**src/rtl/branch_ctrl_pkg.sv**
```systemverilog
// Shared encodings and helpers for the ID-stage branch controller.
package branch_ctrl_pkg;

  localparam int unsigned XLEN = 32;
  localparam int unsigned RW   = 5;
  localparam int unsigned OPW  = 3;
  localparam int unsigned IMMW = 16;
  localparam int unsigned CNTW = 16;

  typedef enum logic [OPW-1:0] {
    CMP_NOP = 3'b000,
    CMP_NE  = 3'b001,
    CMP_GEZ = 3'b010,
    CMP_GTZ = 3'b011,
    CMP_LEZ = 3'b100,
    CMP_LTZ = 3'b101,
    CMP_EQ  = 3'b110
  } cmp_op_e;

  typedef enum logic [1:0] {
    ST_IDLE = 2'd0,
    ST_HOLD = 2'd1,
    ST_DONE = 2'd2
  } br_state_e;

  // Hazard/forward result bundle from br_hazard.
  typedef struct packed {
    logic haz;
    logic fwd_d1;
    logic fwd_d2;
  } haz_res_t;

  function automatic logic op_valid(input logic [OPW-1:0] op);
    return (op != OPW'(CMP_NOP)) && (op != 3'b111);
  endfunction

  // PC+4 plus word offset; wraps modulo 2^32.
  function automatic logic [XLEN-1:0] br_target(input logic [XLEN-1:0] pc4,
                                                 input logic [IMMW-1:0] imm);
    return pc4 + {{(XLEN-IMMW-2){imm[IMMW-1]}}, imm, 2'b00};
  endfunction

endpackage

```
**src/rtl/br_hazard.sv**
```systemverilog
// Combinational RAW hazard and MEM-forward detection for branch sources.
module br_hazard
  import branch_ctrl_pkg::*;
(
  input  logic [RW-1:0] rs_addr,
  input  logic [RW-1:0] rt_addr,
  input  logic          uses_rt,
  input  logic          ex_we,
  input  logic [RW-1:0] ex_waddr,
  input  logic          mem_we,
  input  logic [RW-1:0] mem_waddr,
  input  logic          mem_load,
  output haz_res_t      res_c
);

  logic rs_nz_c, rt_nz_c;
  logic rs_ex_c, rt_ex_c, rs_mem_c, rt_mem_c;

  always_comb begin
    rs_nz_c  = (rs_addr != '0);
    rt_nz_c  = (rt_addr != '0) && uses_rt;
    rs_ex_c  = rs_nz_c && ex_we  && (rs_addr == ex_waddr);
    rt_ex_c  = rt_nz_c && ex_we  && (rt_addr == ex_waddr);
    rs_mem_c = rs_nz_c && mem_we && (rs_addr == mem_waddr);
    rt_mem_c = rt_nz_c && mem_we && (rt_addr == mem_waddr);

    // Only load data in MEM is too late; ALU results in MEM are forwarded.
    res_c.haz    = rs_ex_c || rt_ex_c || ((rs_mem_c || rt_mem_c) && mem_load);
    res_c.fwd_d1 = rs_mem_c && !mem_load;
    res_c.fwd_d2 = rt_mem_c && !mem_load;
  end

endmodule

```
**src/rtl/branch_ctrl.sv**
```systemverilog
// ID-stage branch controller: hazard stall, resolve FSM, target and counters.
module branch_ctrl
  import branch_ctrl_pkg::*;
(
  input  logic            clk,
  input  logic            rst_n,
  input  logic            BR_VALID,
  input  logic [OPW-1:0]  BR_OP,
  input  logic [RW-1:0]   RS_ADDR,
  input  logic [RW-1:0]   RT_ADDR,
  input  logic            USES_RT,
  input  logic            EX_WE,
  input  logic [RW-1:0]   EX_WADDR,
  input  logic            EX_LOAD,
  input  logic            MEM_WE,
  input  logic [RW-1:0]   MEM_WADDR,
  input  logic            MEM_LOAD,
  input  logic            KILL,
  input  logic [XLEN-1:0] PC4,
  input  logic [IMMW-1:0] IMM16,
  input  logic            RES_CMP,
  output logic [OPW-1:0]  CMP_CTR,
  output logic            FWD_D1,
  output logic            FWD_D2,
  output logic            STALL,
  output logic            REDIRECT,
  output logic [XLEN-1:0] TARGET,
  output logic [CNTW-1:0] BR_CNT,
  output logic [CNTW-1:0] TKN_CNT
);

  haz_res_t hz_c;

  br_hazard u_hazard (
    .rs_addr  (RS_ADDR),
    .rt_addr  (RT_ADDR),
    .uses_rt  (USES_RT),
    .ex_we    (EX_WE),
    .ex_waddr (EX_WADDR),
    .mem_we   (MEM_WE),
    .mem_waddr(MEM_WADDR),
    .mem_load (MEM_LOAD),
    .res_c    (hz_c)
  );

  // EX results never reach ID in time, so loads and ALU ops in EX stall alike.
  logic unused_ex_load;
  assign unused_ex_load = EX_LOAD;

  br_state_e       state_q, state_d;
  logic            taken_q, taken_d;
  logic [XLEN-1:0] target_q, target_d;
  logic [CNTW-1:0] br_cnt_q, br_cnt_d;
  logic [CNTW-1:0] tkn_cnt_q, tkn_cnt_d;
  logic            resolve_c, commit_c, taken_c;

  always_comb begin
    resolve_c = rst_n && BR_VALID && !hz_c.haz;
    commit_c  = resolve_c && !KILL;
    taken_c   = op_valid(BR_OP) && RES_CMP;
  end

  // Next state, sampled taken bit, target and saturating counters.
  always_comb begin
    state_d   = state_q;
    taken_d   = 1'b0;
    target_d  = target_q;
    br_cnt_d  = br_cnt_q;
    tkn_cnt_d = tkn_cnt_q;

    case (state_q)
      ST_IDLE, ST_DONE, ST_HOLD: begin
        if (!BR_VALID)     state_d = ST_IDLE;
        else if (hz_c.haz) state_d = ST_HOLD;
        else               state_d = ST_DONE;
      end
      default: state_d = ST_IDLE;
    endcase

    if (KILL) state_d = ST_IDLE;

    if (commit_c) begin
      taken_d  = taken_c;
      target_d = br_target(PC4, IMM16);
      if (br_cnt_q != '1) br_cnt_d = br_cnt_q + CNTW'(1);
      if (taken_c && (tkn_cnt_q != '1)) tkn_cnt_d = tkn_cnt_q + CNTW'(1);
    end
  end

  always_ff @(posedge clk or negedge rst_n) begin
    if (!rst_n) begin
      state_q   <= ST_IDLE;
      taken_q   <= 1'b0;
      target_q  <= '0;
      br_cnt_q  <= '0;
      tkn_cnt_q <= '0;
    end else begin
      state_q   <= state_d;
      taken_q   <= taken_d;
      target_q  <= target_d;
      br_cnt_q  <= br_cnt_d;
      tkn_cnt_q <= tkn_cnt_d;
    end
  end

  assign CMP_CTR  = (resolve_c && op_valid(BR_OP)) ? BR_OP : OPW'(CMP_NOP);
  assign STALL    = rst_n && BR_VALID && hz_c.haz;
  assign FWD_D1   = rst_n && hz_c.fwd_d1;
  assign FWD_D2   = rst_n && hz_c.fwd_d2;
  assign REDIRECT = taken_q;
  assign TARGET   = target_q;
  assign BR_CNT   = br_cnt_q;
  assign TKN_CNT  = tkn_cnt_q;

endmodule

```
**config.mk**
```make
export PLATFORM = asap7
export DESIGN_NAME = branch_ctrl
export DESIGN_NICKNAME = d
export VERILOG_FILES = /design/src/rtl/branch_ctrl_pkg.sv /design/src/rtl/br_hazard.sv /design/src/rtl/branch_ctrl.sv
export SDC_FILE = /design/constraint.sdc
export NUM_CORES = 1
export LEC_CHECK = 0
export ABC_AREA = 1
export BUFFER_PORTS_ARGS = -buffer_cell BUFx2_ASAP7_75t_R
export CAP_MARGIN = 15
export CORE_ASPECT_RATIO = 0.6
export CORE_UTILIZATION = 55
export CORNER = BC
export DETAILED_ROUTE_END_ITERATION = 10
export PLACE_DENSITY = 0.91
export SYNTH_ARGS = -nofsm -noshare
export SYNTH_HDL_FRONTEND = slang
export SYNTH_SLANG_ARGS = --single-unit
```
**constraint.sdc**
```tcl
# times in ps, capacitances in fF
create_clock -name clk -period 410 [get_ports clk]
set_input_delay 41 -clock clk [delete_from_list [all_inputs] [get_ports clk]]
set_output_delay 41 -clock clk [all_outputs]
set_load 2 [all_outputs]
```
==> results of run 1 <==
stage by stage:
stage	cell area, sq um	total power [uW]
finish	121	921
global route	121	951
CTS	121	923
detailed placement	119	731
global placement	119	726
floorplan	108	624
synthesized netlist by cell type:
library cell / number / area [sq um]
INVx1: 112 / 4.90
NAND2x2: 30 / 4.37
NOR2x2: 7 / 1.02
AND3x4: 1 / 0.204
AO31x2: 1 / 0.233
AND5x1: 1 / 0.117
BUFx3: 9 / 0.787
OA21x2: 15 / 1.53
AOI211x1: 3 / 0.525
BUFx2: 1 / 0.0729
AND3x1: 7 / 0.612
INVx2: 11 / 0.642
FAx1: 1 / 0.204
NOR3x2: 1 / 0.292
AND4x1: 2 / 0.204
XOR2x2: 67 / 10.7
AOI22x1: 1 / 0.146
OAI21x1: 105 / 12.2
BUFx6f: 3 / 0.437
AND2x4: 1 / 0.146
NAND2x1: 110 / 9.62
MAJx2: 1 / 0.131
XNOR2x2: 35 / 5.61
INVx4: 2 / 0.175
AOI21x1: 42 / 4.90
XOR2x1: 5 / 0.875
DFFASRHQNx1: 65 / 24.6
OAI22x1: 3 / 0.437
OR2x2: 7 / 0.612
NOR3x1: 4 / 0.642
OR4x1: 1 / 0.102
AND2x2: 17 / 1.49
BUFx4f: 2 / 0.233
NOR2x1: 82 / 7.17
AO21x1: 13 / 1.14
NAND3x1: 41 / 6.58
BUFx12f: 6 / 1.57
BUFx4: 1 / 0.102
TIEHIx1: 1 / 0.0437
cell families after synthesis:
group	share of synthesized area [%]
buf+inv	8.46
compound gates	20.0
fa+ha+maj	0.318
simple gates	31.4
other cells	0.0415
xor+xnor	16.3
flops	23.4
worst max path at each step:
stage	start	to	slack (ps)	depth (start not counted)
2_1_floorplan	BR_CNT[0]	BR_CNT[10]	179	10
3_3_place_gp	IMM16[15]	TARGET[29]	126	11
3_5_place_dp	IMM16[15]	TARGET[29]	121	11
4_1_cts	BR_CNT[0]	BR_CNT[3]	141	9
5_1_grt	BR_CNT[0]	BR_CNT[3]	129	9
6_report	BR_CNT[0]	BR_CNT[3]	134	9
what timing repair did:
item | 4_1_cts | 5_1_grt
gates resized for setup | 0 | 0
hold buffers | 0 | 1
endpoints found under the hold margin | 0 | 1
flip-flops by register name, indices dropped and copies added (netlist names):
name / count
BR_CNT: 16
REDIRECT: 1
TARGET: 32
TKN_CNT: 16
worst max-delay path: cells and delay by family, from the launching register on:
family / cells / cell delay [ps]
buf+inv: 1 / 38
flops: 1 / 59
simple gates: 8 / 152
layer usage:
layer / vias up / global-route usage [%] / share of wire [%]
M7: - / 0 / 0
M3: 541 / 17.1 / 41
M5: 0 / 2.54 / 3.9
M6: 0 / 0 / 0
M4: 96 / 3.97 / 15
M2: 3926 / 27.6 / 40
M1: 2906 / - / -
where the power goes:
part           internal (uW)  switching (uW)
Sequential               232            28.4
Combinational            203             263
Clock                   92.8             102
cells in the final DEF, fill, tap and decap left out, drive strengths merged, types with 35 or more instances in the layout:
master / instances
DFFASRHQN: 65
XNOR2: 35
BUF: 168
XOR2: 72
AOI21: 42
INV: 130
NAND3: 41
NOR2: 89
OAI21: 105
NAND2: 140
TIEHI: 65
area by class of cell:
class / instances / share of cell area (%)
inverter: 125 / 4.72
clock inverter: 5 / 0.362
tie: 65 / 2.35
timing repair buffer: 157 / 9.73
sequential: 65 / 20.4
tap: 78 / 1.88
clock buffer: 11 / 1.14
multi-input combinational: 604 / 59.4
==> out/results.ini, run 1 <==
[drt]
drt_pass1_iterations=4
drt-m2-wl_um=853
routed-wl-m3_um=873
routedWlPerCell_um=1.92
vias=7469
drt-vias-per-instance=6.73
drt_iter0_drc=116
drc_errors=0
wl_m4_um=322
wl_um=2130
ant_nets=0

[timing]
fin_crit_sh_pct=67.2
rsz0062_at_grt=no
hold_viol_final=0
worst_pin_slew_ps=133
slew_headroom_pct=58.3
fin_tns_setup_ps=0
hold_slack_ps=5.43
finClkSkew_ps=3.10
max_freq_mhz=3630
setup_slack_ps=134
setup_viol=0
post-route-min-period_ps=276
report.final.slew_viol_count=0

[setup_path]
worstPathMaxFanout=16
crit_type=flip-flop to flip-flop
worstPathRequired_ps=444
max_stage_delay_ps=60
endpoint_kind=flip-flop
slowest_stage=DFFASRHQNx1
path_cells=NOR2x1 -> AND2x2 -> AND3x4 -> NAND2x1 -> OR2x2 -> NOR2x2 -> INVx4 -> NAND3x1 -> NAND2x2
rr_endpoint=BR_CNT[3]
timing.rr.start=BR_CNT[0]
start_kind=flip-flop
cp.arrival_ps=310
worst_r2r_path_depth=9
reg2reg_slack_ps=134

[clock_tree]
cts.sinks=65
max-clock-path-buffers=2
numCtsBuffers=9
cts-root-buf=BUFx4
cts_tree=built
htreeDepth=3
cts.clk_slew.worst_paths_ps=19
postCtsSetupBuffers=0
clk_latency_ps=48

[cells_and_area]
diodes=0
finalNetCount=1109
areaGrowthSynthToFinish_pct=14.6
fillCellCount=1000
fin_util_pct=64.5
finalNonFillerCells=1110
multiInputGateArea_sq_um=71.9
drive_above_1_share_pct=35.8
seqCellArea_sq_um=24.6

[place]
dp_cells=1093
port_buffers=150
gp_congestion=0.587
pre_cts_ws_ps=121
hpwl_um=1790

[run]
max-cap-violations=0

[synth]
syn-instance-count=817
ys_ff_latch=65
synthesis.area_sq_um=106
avgSynthCellArea_sq_um=0.129
yosysSeqAreaShare_pct=23.4
yosys_warnings=1
ys_types=39

[floorplan]
die_w_um=19.9
initial_core_util_pct=56.2
die_h_um=12.7
dieArea_sq_um=253
num_rows=39
ios=152
coreArea_sq_um=188

[min_path]
hp-class=input port to flip-flop
hold_path_depth=3
hold_end=REDIRECT
min_from=RES_CMP

[outcome]
outcome=completed

[global_route]
grt_first_pass_wirelength_um=3370
grt_start_max_net_pins=50
grt_pass1_vias=6909
gr-total-overflow=0
groute.usage.overall_pct=10.3

[power_and_ir_drop]
power_leakage_uw=0.0691
vdd_drop_max_v=0.00253
power_density_nw_per_um2=7610

No activity file was read; power rests on OpenSTA's default activity.
==> run 2: changes to the inputs <==
- ABC_AREA: 1 -> 0
- CORE_UTILIZATION: 55 -> 50
- PLACE_DENSITY: 0.91 -> 0.9
- clock period: 410 -> 220 ps (I/O delays scaled with it)
==> run 2 against run 1 <==
The run now ends with negative setup slack unresolved. Cell count shrank 11%. Cell area down 12%. Highest routed layer unchanged. Core utilization increased by 5.7 points. Clock power grew 62%. Worst setup slack worse by 180 ps. Sequential share of layout area up 2.7 points. Global-route usage grew 0.52 points. Critical endpoint is now TKN_CNT[13]. Combinational power grew 79%. Synthesized cell count shrank 28%. Total power increased by 85%. Maximum frequency is 4.4% higher. Routed wire length decreased by 11%.
==> out/results.ini, run 2 <==
[place]
gp_congestion=0.612  ; was 0.587
port_buffers=150  ; unchanged
pre_cts_ws_ps=-51.2  ; was 121 ps
hpwl_um=1540  ; was 1790 um
dp_cells=954  ; was 1093

[drt]
drt-vias-per-instance=6.70  ; was 6.73
drt_iter0_drc=88  ; was 116
drt-m2-wl_um=660  ; was 853 um
wl_m4_um=301  ; was 322 um
drt_pass1_iterations=4  ; unchanged
routedWlPerCell_um=1.91  ; was 1.92 um
routed-wl-m3_um=839  ; was 873 um
ant_nets=0  ; unchanged
vias=6651  ; was 7469
wl_um=1890  ; was 2130 um
drc_errors=0  ; unchanged

[power_and_ir_drop]
p_int_uw=1110  ; was 528 uW
pwr-share-seq_pct=32.7  ; was 28.3%
vdd_drop_max_v=0.00985  ; was 0.00253 V
power_uw=1710  ; was 921 uW
switching_power_uw=601  ; was 393 uW
switching_share_pct=35.2  ; was 42.7%
clock_power_share_pct=18.5  ; was 21.1%
power_density_nw_per_um2=16000  ; was 7610 nW/um^2
power_leakage_uw=0.0698  ; was 0.0691 uW
combPwrFrac_pct=48.8  ; was 50.6%

[clock_tree]
htreeDepth=3  ; unchanged
cts.sinks=65  ; unchanged
cts.clk_slew.worst_paths_ps=18  ; was 19 ps
cts-root-buf=BUFx4  ; unchanged
max-clock-path-buffers=2  ; unchanged
cts_tree=built  ; unchanged
clk_latency_ps=47  ; was 48 ps
numCtsBuffers=9  ; unchanged

[synth]
synth_area_leaders=DFFASRHQNx1, XNOR2x2, AND2x2  ; was DFFASRHQNx1, OAI21x1, XOR2x2
ys_ff_latch=65  ; unchanged
synth_top_area_cell=DFFASRHQNx1  ; unchanged
synth.top_cells.by_count=INVx1, DFFASRHQNx1, XNOR2x2  ; was INVx1, NAND2x1, OAI21x1
synthesis.area_sq_um=78.3  ; was 106 sq um
ys.flop_type=DFFASRHQNx1  ; unchanged
avgSynthCellArea_sq_um=0.134  ; was 0.129 sq um
syn-instance-count=585  ; was 817
yosys_warnings=1  ; unchanged
yosysSeqAreaShare_pct=31.5  ; was 23.4%
synth_async_sr_flop_share_pct=100  ; unchanged
netlist.area_leader.share_pct=31.5  ; was 23.4%
synth.most_common_cell=INVx1  ; unchanged
ys_types=38  ; was 39

[setup_path]
endpoint_kind=flip-flop  ; unchanged
worstPathMaxFanout=8  ; was 16
cp.arrival_ps=296  ; was 310 ps
crit_type=flip-flop to flip-flop  ; unchanged
reg2reg_slack_ps=-44  ; was 134 ps
start_kind=flip-flop  ; unchanged
worstPathRequired_ps=252  ; was 444 ps
worst_r2r_path_depth=8  ; was 9
timing.rr.start=TKN_CNT[1]  ; was BR_CNT[0]
rr_endpoint=TKN_CNT[13]  ; was BR_CNT[3]

[cells_and_area]
finalNetCount=999  ; was 1109
areaGrowthSynthToFinish_pct=36.3  ; was 14.6%
largest_reg_flops=32  ; unchanged
multiInputGateArea_sq_um=49.2  ; was 71.9 sq um
layout_common_cells=BUFx2, BUFx3, INVx1  ; was BUFx2, INVx1, NAND2x1
finalNonFillerCells=992  ; was 1110
diodes=0  ; unchanged
fillCellCount=765  ; was 1000
seqCellArea_sq_um=24.6  ; unchanged
drive_above_1_share_pct=57.6  ; was 35.8%
final_common_cell=BUFx2  ; unchanged

[timing]
slew_headroom_pct=48.9  ; was 58.3%
hold_viol_final=0  ; unchanged
setup_viol=33  ; was 0
report.final.slew_viol_count=0  ; unchanged
hold_slack_ps=3.45  ; was 5.43 ps
fin_crit_sh_pct=120  ; was 67.2%
setup_slack_ps=-44.0  ; was 134 ps
worst_pin_slew_ps=163  ; was 133 ps
post-route-min-period_ps=264  ; was 276 ps
rsz0062_at_grt=yes  ; was no
max_freq_mhz=3790  ; was 3630 MHz
finClkSkew_ps=3.74  ; was 3.10 ps

[run]
max-cap-violations=0  ; unchanged

[floorplan]
ios=152  ; unchanged
num_rows=35  ; was 39
die_h_um=11.7  ; was 12.7 um
initial_core_util_pct=51.5  ; was 56.2%
dieArea_sq_um=212  ; was 253 sq um
die_w_um=18.2  ; was 19.9 um
coreArea_sq_um=152  ; was 188 sq um

[global_route]
grt_start_max_net_pins=64  ; was 50
gr-total-overflow=0  ; unchanged
groute.usage.overall_pct=10.8  ; was 10.3%
grt_pass1_vias=6306  ; was 6909
grt_first_pass_wirelength_um=2980  ; was 3370 um

[min_path]
hold_path_depth=3  ; unchanged
hp-class=input port to flip-flop  ; unchanged
hold_end=TARGET[3]  ; was REDIRECT
min_from=IMM16[1]  ; was RES_CMP

[outcome]
outcome=finished, violations left  ; was completed
violations=negative setup slack

## run 2: cell types whose count changed in the layout (fill, tap and decap cells not counted), sizes merged, moves of 41 or more
cell,before,now
OAI21,105,11
BUF,168,288
INV,130,89
NAND2,140,32
NOR2,89,11
XOR2,72,28
## run 2: cells by family after synthesis
group | share of synthesized area, %
simple gates | 21.6
flops | 31.5
xor+xnor | 19.3
compound gates | 18.6
fa+ha+maj | 2.11
buf+inv | 6.86
other cells | 0.0559
## run 2: repair_timing
| item | CTS | global route |
|---|---|---|
| cloned | 1 | 0 |
| setup endpoints to repair | 33 | 33 |
| pin swaps | 26 | 8 |
| setup buffers | 7 | 3 |
| hold endpoints to repair | 8 | 1 |
| hold buffers | 10 | 1 |
| gates resized for setup | 18 | 5 |
## run 2: critical path, stage by stage (launching register included)
cell	delay [ps]
DFFASRHQNx1	44
OR5x1	37
OR5x1	34
OR3x1	25
OR2x2	19
OA211x2	29
NAND2x2	19
OR3x1	18
XNOR2x2	22
## run 2: cell type report
cell class	count	share of cell area, %
multi-input combinational	415	46.1
timing repair buffer	277	21.3
clock inverter	5	0.424
sequential	65	23.1
tie	65	2.67
tap	70	1.91
inverter	84	3.44
clock buffer	11	1.09
## run 2: power groups by stage
| stage | Combinational (uW) | Clock, uW | Sequential (uW) |
|---|---|---|---|
| after floorplan | 507 | 0 | 577 |
| after global placement | 803 | 0 | 568 |
| after detailed placement | 814 | 0 | 570 |
| after CTS | 833 | 318 | 558 |
| after global routing | 867 | 332 | 563 |
| final | 833 | 315 | 559 |
## run 2: worst max-delay path by stage
stage,cells past startpoint,to,slack [ps],from
floorplan,9,TKN_CNT[11],-73,TKN_CNT[1]
global placement,8,TKN_CNT[4],-46,TKN_CNT[1]
detailed placement,8,TKN_CNT[4],-51,TKN_CNT[1]
CTS,8,TKN_CNT[13],-41,TKN_CNT[1]
global route,8,TKN_CNT[13],-47,TKN_CNT[1]
finish,8,TKN_CNT[13],-44,TKN_CNT[1]
## run 2: per-layer routing
layer	global-route usage [%]	up-vias	part of all wire [%]
M7	0	-	0
M5	3.65	0	4.9
M2	25.6	3452	35
M4	4.51	95	16
M6	0	0	0
M1	-	2563	-
M3	19.7	541	44
## run 2: per-stage QoR
stage	utilization, %	cell area (sq um)	setup TNS (ps)
3_3_place_gp	67.4	103	-2012
2_1_floorplan	-	82.3	-1352
6_report	70.1	107	-732
4_1_cts	69.8	106	-659
5_1_grt	70.1	107	-851
3_5_place_dp	67.4	103	-2177
==> run 3: changes to the inputs <==
--- a/config.mk
+++ b/config.mk
@@ -18 +18,2 @@
 export SYNTH_SLANG_ARGS = --single-unit
+export TNS_END_PERCENT = 1
--- a/constraint.sdc
+++ b/constraint.sdc
@@ -4,2 +4,2 @@
 set_output_delay 22 -clock clk [all_outputs]
-set_load 2 [all_outputs]
+set_load 0.5 [all_outputs]
==> run 3 against run 2 <==
The run still ends with negative setup slack unresolved. Critical endpoint is now TKN_CNT[8]. Maximum frequency rose by 0.55%. Worst setup slack improved by 1.4 ps. Count of clock-buffer cells in the layout is 1 lower. Routed wire length is 2.4% lower. Total power shrank 2.1%.
==> out/results.ini, run 3 (synthesis results as in run 2) <==
[global_route]
grt_start_max_net_pins=41  ; was 64
grt_pass1_vias=6217  ; was 6306
grt_first_pass_wirelength_um=2930  ; was 2980 um
gr-total-overflow=0  ; unchanged
groute.usage.overall_pct=10.7  ; was 10.8%

[outcome]
outcome=finished, violations left  ; unchanged
violations=negative setup slack  ; unchanged

[cells_and_area]
seqCellArea_sq_um=24.6  ; unchanged
layout_common_cells=BUFx2, BUFx3, INVx1  ; unchanged
diodes=0  ; unchanged
largest_reg_flops=32  ; unchanged
design_area_sq_um=106  ; was 107 sq um
multiInputGateArea_sq_um=48.4  ; was 49.2 sq um
finalNonFillerCells=988  ; was 992
areaGrowthSynthToFinish_pct=35.1  ; was 36.3%
drive_above_1_share_pct=56.5  ; was 57.6%
fillCellCount=740  ; was 765
finalNetCount=995  ; was 999
final_common_cell=BUFx2  ; unchanged

[clock_tree]
numCtsBuffers=9  ; unchanged
cts-root-buf=BUFx4  ; unchanged
htreeDepth=3  ; unchanged
cts.sinks=65  ; unchanged
cts.clk_slew.worst_paths_ps=18  ; about the same
clk_latency_ps=48  ; was 47 ps
max-clock-path-buffers=2  ; unchanged
cts_tree=built  ; unchanged

[min_path]
hp-class=input port to flip-flop  ; unchanged

[place]
dpl_cell_area_sq_um=103  ; about the same
gp_congestion=0.612  ; about the same
port_buffers=150  ; unchanged
dp_cells=960  ; was 954
hpwl_um=1540  ; about the same

[power_and_ir_drop]
power_leakage_uw=0.0684  ; was 0.0698 uW
power_density_nw_per_um2=15800  ; was 16000 nW/um^2
power_uw=1670  ; was 1710 uW
vdd_drop_max_v=0.00979  ; was 0.00985 V

[setup_path]
worstPathMaxFanout=7  ; was 8
worstPathRequired_ps=254  ; was 252 ps
cp.arrival_ps=297  ; was 296 ps
crit_type=flip-flop to flip-flop  ; unchanged
endpoint_kind=flip-flop  ; unchanged
start_kind=flip-flop  ; unchanged

[drt]
routed-wl-m3_um=783  ; was 839 um
wl_m4_um=310  ; was 301 um
drc_errors=0  ; unchanged
vias=6670  ; was 6651
ant_nets=0  ; unchanged
routedWlPerCell_um=1.87  ; was 1.91 um
wl_um=1850  ; was 1890 um
drt_pass1_iterations=4  ; unchanged
drt-m2-wl_um=672  ; was 660 um
drt_iter0_drc=99  ; was 88
drt-vias-per-instance=6.75  ; was 6.70
topRoutingLayerUsed=M5  ; unchanged

[floorplan]
dieArea_sq_um=212  ; unchanged
ios=152  ; unchanged
die_h_um=11.7  ; unchanged
die_w_um=18.2  ; unchanged
coreArea_sq_um=152  ; unchanged
initial_core_util_pct=51.5  ; unchanged
num_rows=35  ; unchanged

[timing]
post-route-min-period_ps=263  ; was 264 ps
fin_tns_setup_ps=-723  ; was -732 ps
hold_viol_final=0  ; unchanged
worst_pin_slew_ps=100  ; was 163 ps
max_freq_mhz=3810  ; was 3790 MHz
setup_viol=29  ; was 33
finClkSkew_ps=3.03  ; was 3.74 ps
fin_crit_sh_pct=119  ; was 120%
rsz0062_at_grt=yes  ; unchanged
setup_slack_ps=-42.6  ; was -44.0 ps
slew_headroom_pct=68.7  ; was 48.9%
report.final.slew_viol_count=0  ; unchanged

[run]
max-cap-violations=0  ; unchanged

==> run 3: layer usage <==
| metal | global-route usage (%) | up-vias |
|---|---|---|
| M1 | - | 2558 |
| M2 | 25.3 | 3465 |
| M3 | 18.8 | 548 |
| M4 | 5.93 | 99 |
| M5 | 3.05 | 0 |
| M6 | 0 | 0 |
| M7 | 0 | - |
==> run 3: path summary, 6_finish.rpt <==
path	startpoint	endpoint	slack, ps	depth (start not counted)
max	TKN_CNT[0]	TKN_CNT[8]	-43	8
min	PC4[3]	TARGET[3]	2	3
max reg2reg	TKN_CNT[0]	TKN_CNT[8]	-43	8
min reg2reg	TKN_CNT[15]	TKN_CNT[15]	40	1
max in group asynchronous	rst_n	TKN_CNT[14]	179	3
min in group asynchronous	rst_n	TKN_CNT[8]	8	3
==> run 3: stage by stage <==
stage               hold WS, ps  setup WS, ps  util (%)
finish                     1.95         -42.6      69.5
global placement           36.6         -55.9      67.4
CTS                       0.423         -39.4      69.4
detailed placement         36.5         -57.0      67.4
floorplan                  5.10         -74.0         -
global route              0.687         -46.7      69.5
==> run 3: power by group <==
group          leakage, uW  switching (uW)  internal (uW)
Clock              0.00137             187            149
Sequential         0.00761            57.8            498
Combinational       0.0594             314            464
==> run 3: layout make-up <==
cell class	count	area share [%]
clock buffers	10	1.09
flip-flops and latches	65	23.3
well taps	70	1.93
inverters	84	3.48
tie cells	65	2.69
repair buffers	273	21.0
multi-input cells	415	45.8
clock inverters	6	0.745
==> run 3: critical path, cell delays in order, from the launching register on <==
cell         delay (ps)
DFFASRHQNx1          46
OR5x1                40
OR5x1                33
OR3x1                24
OR2x2                19
OA211x2              29
NAND2x2              17
OR5x1                19
XNOR2x2              21
==> run 3: what timing repair did <==
action / in CTS / in global routing
gates resized for setup: 5 / 2
endpoints found under the setup margin: 37 / 35
hold buffers: 8 / 0
setup buffers: 3 / 0
hold endpoints to repair: 28 / 0
gates cloned: 1 / 0
pin swaps: 20 / 9
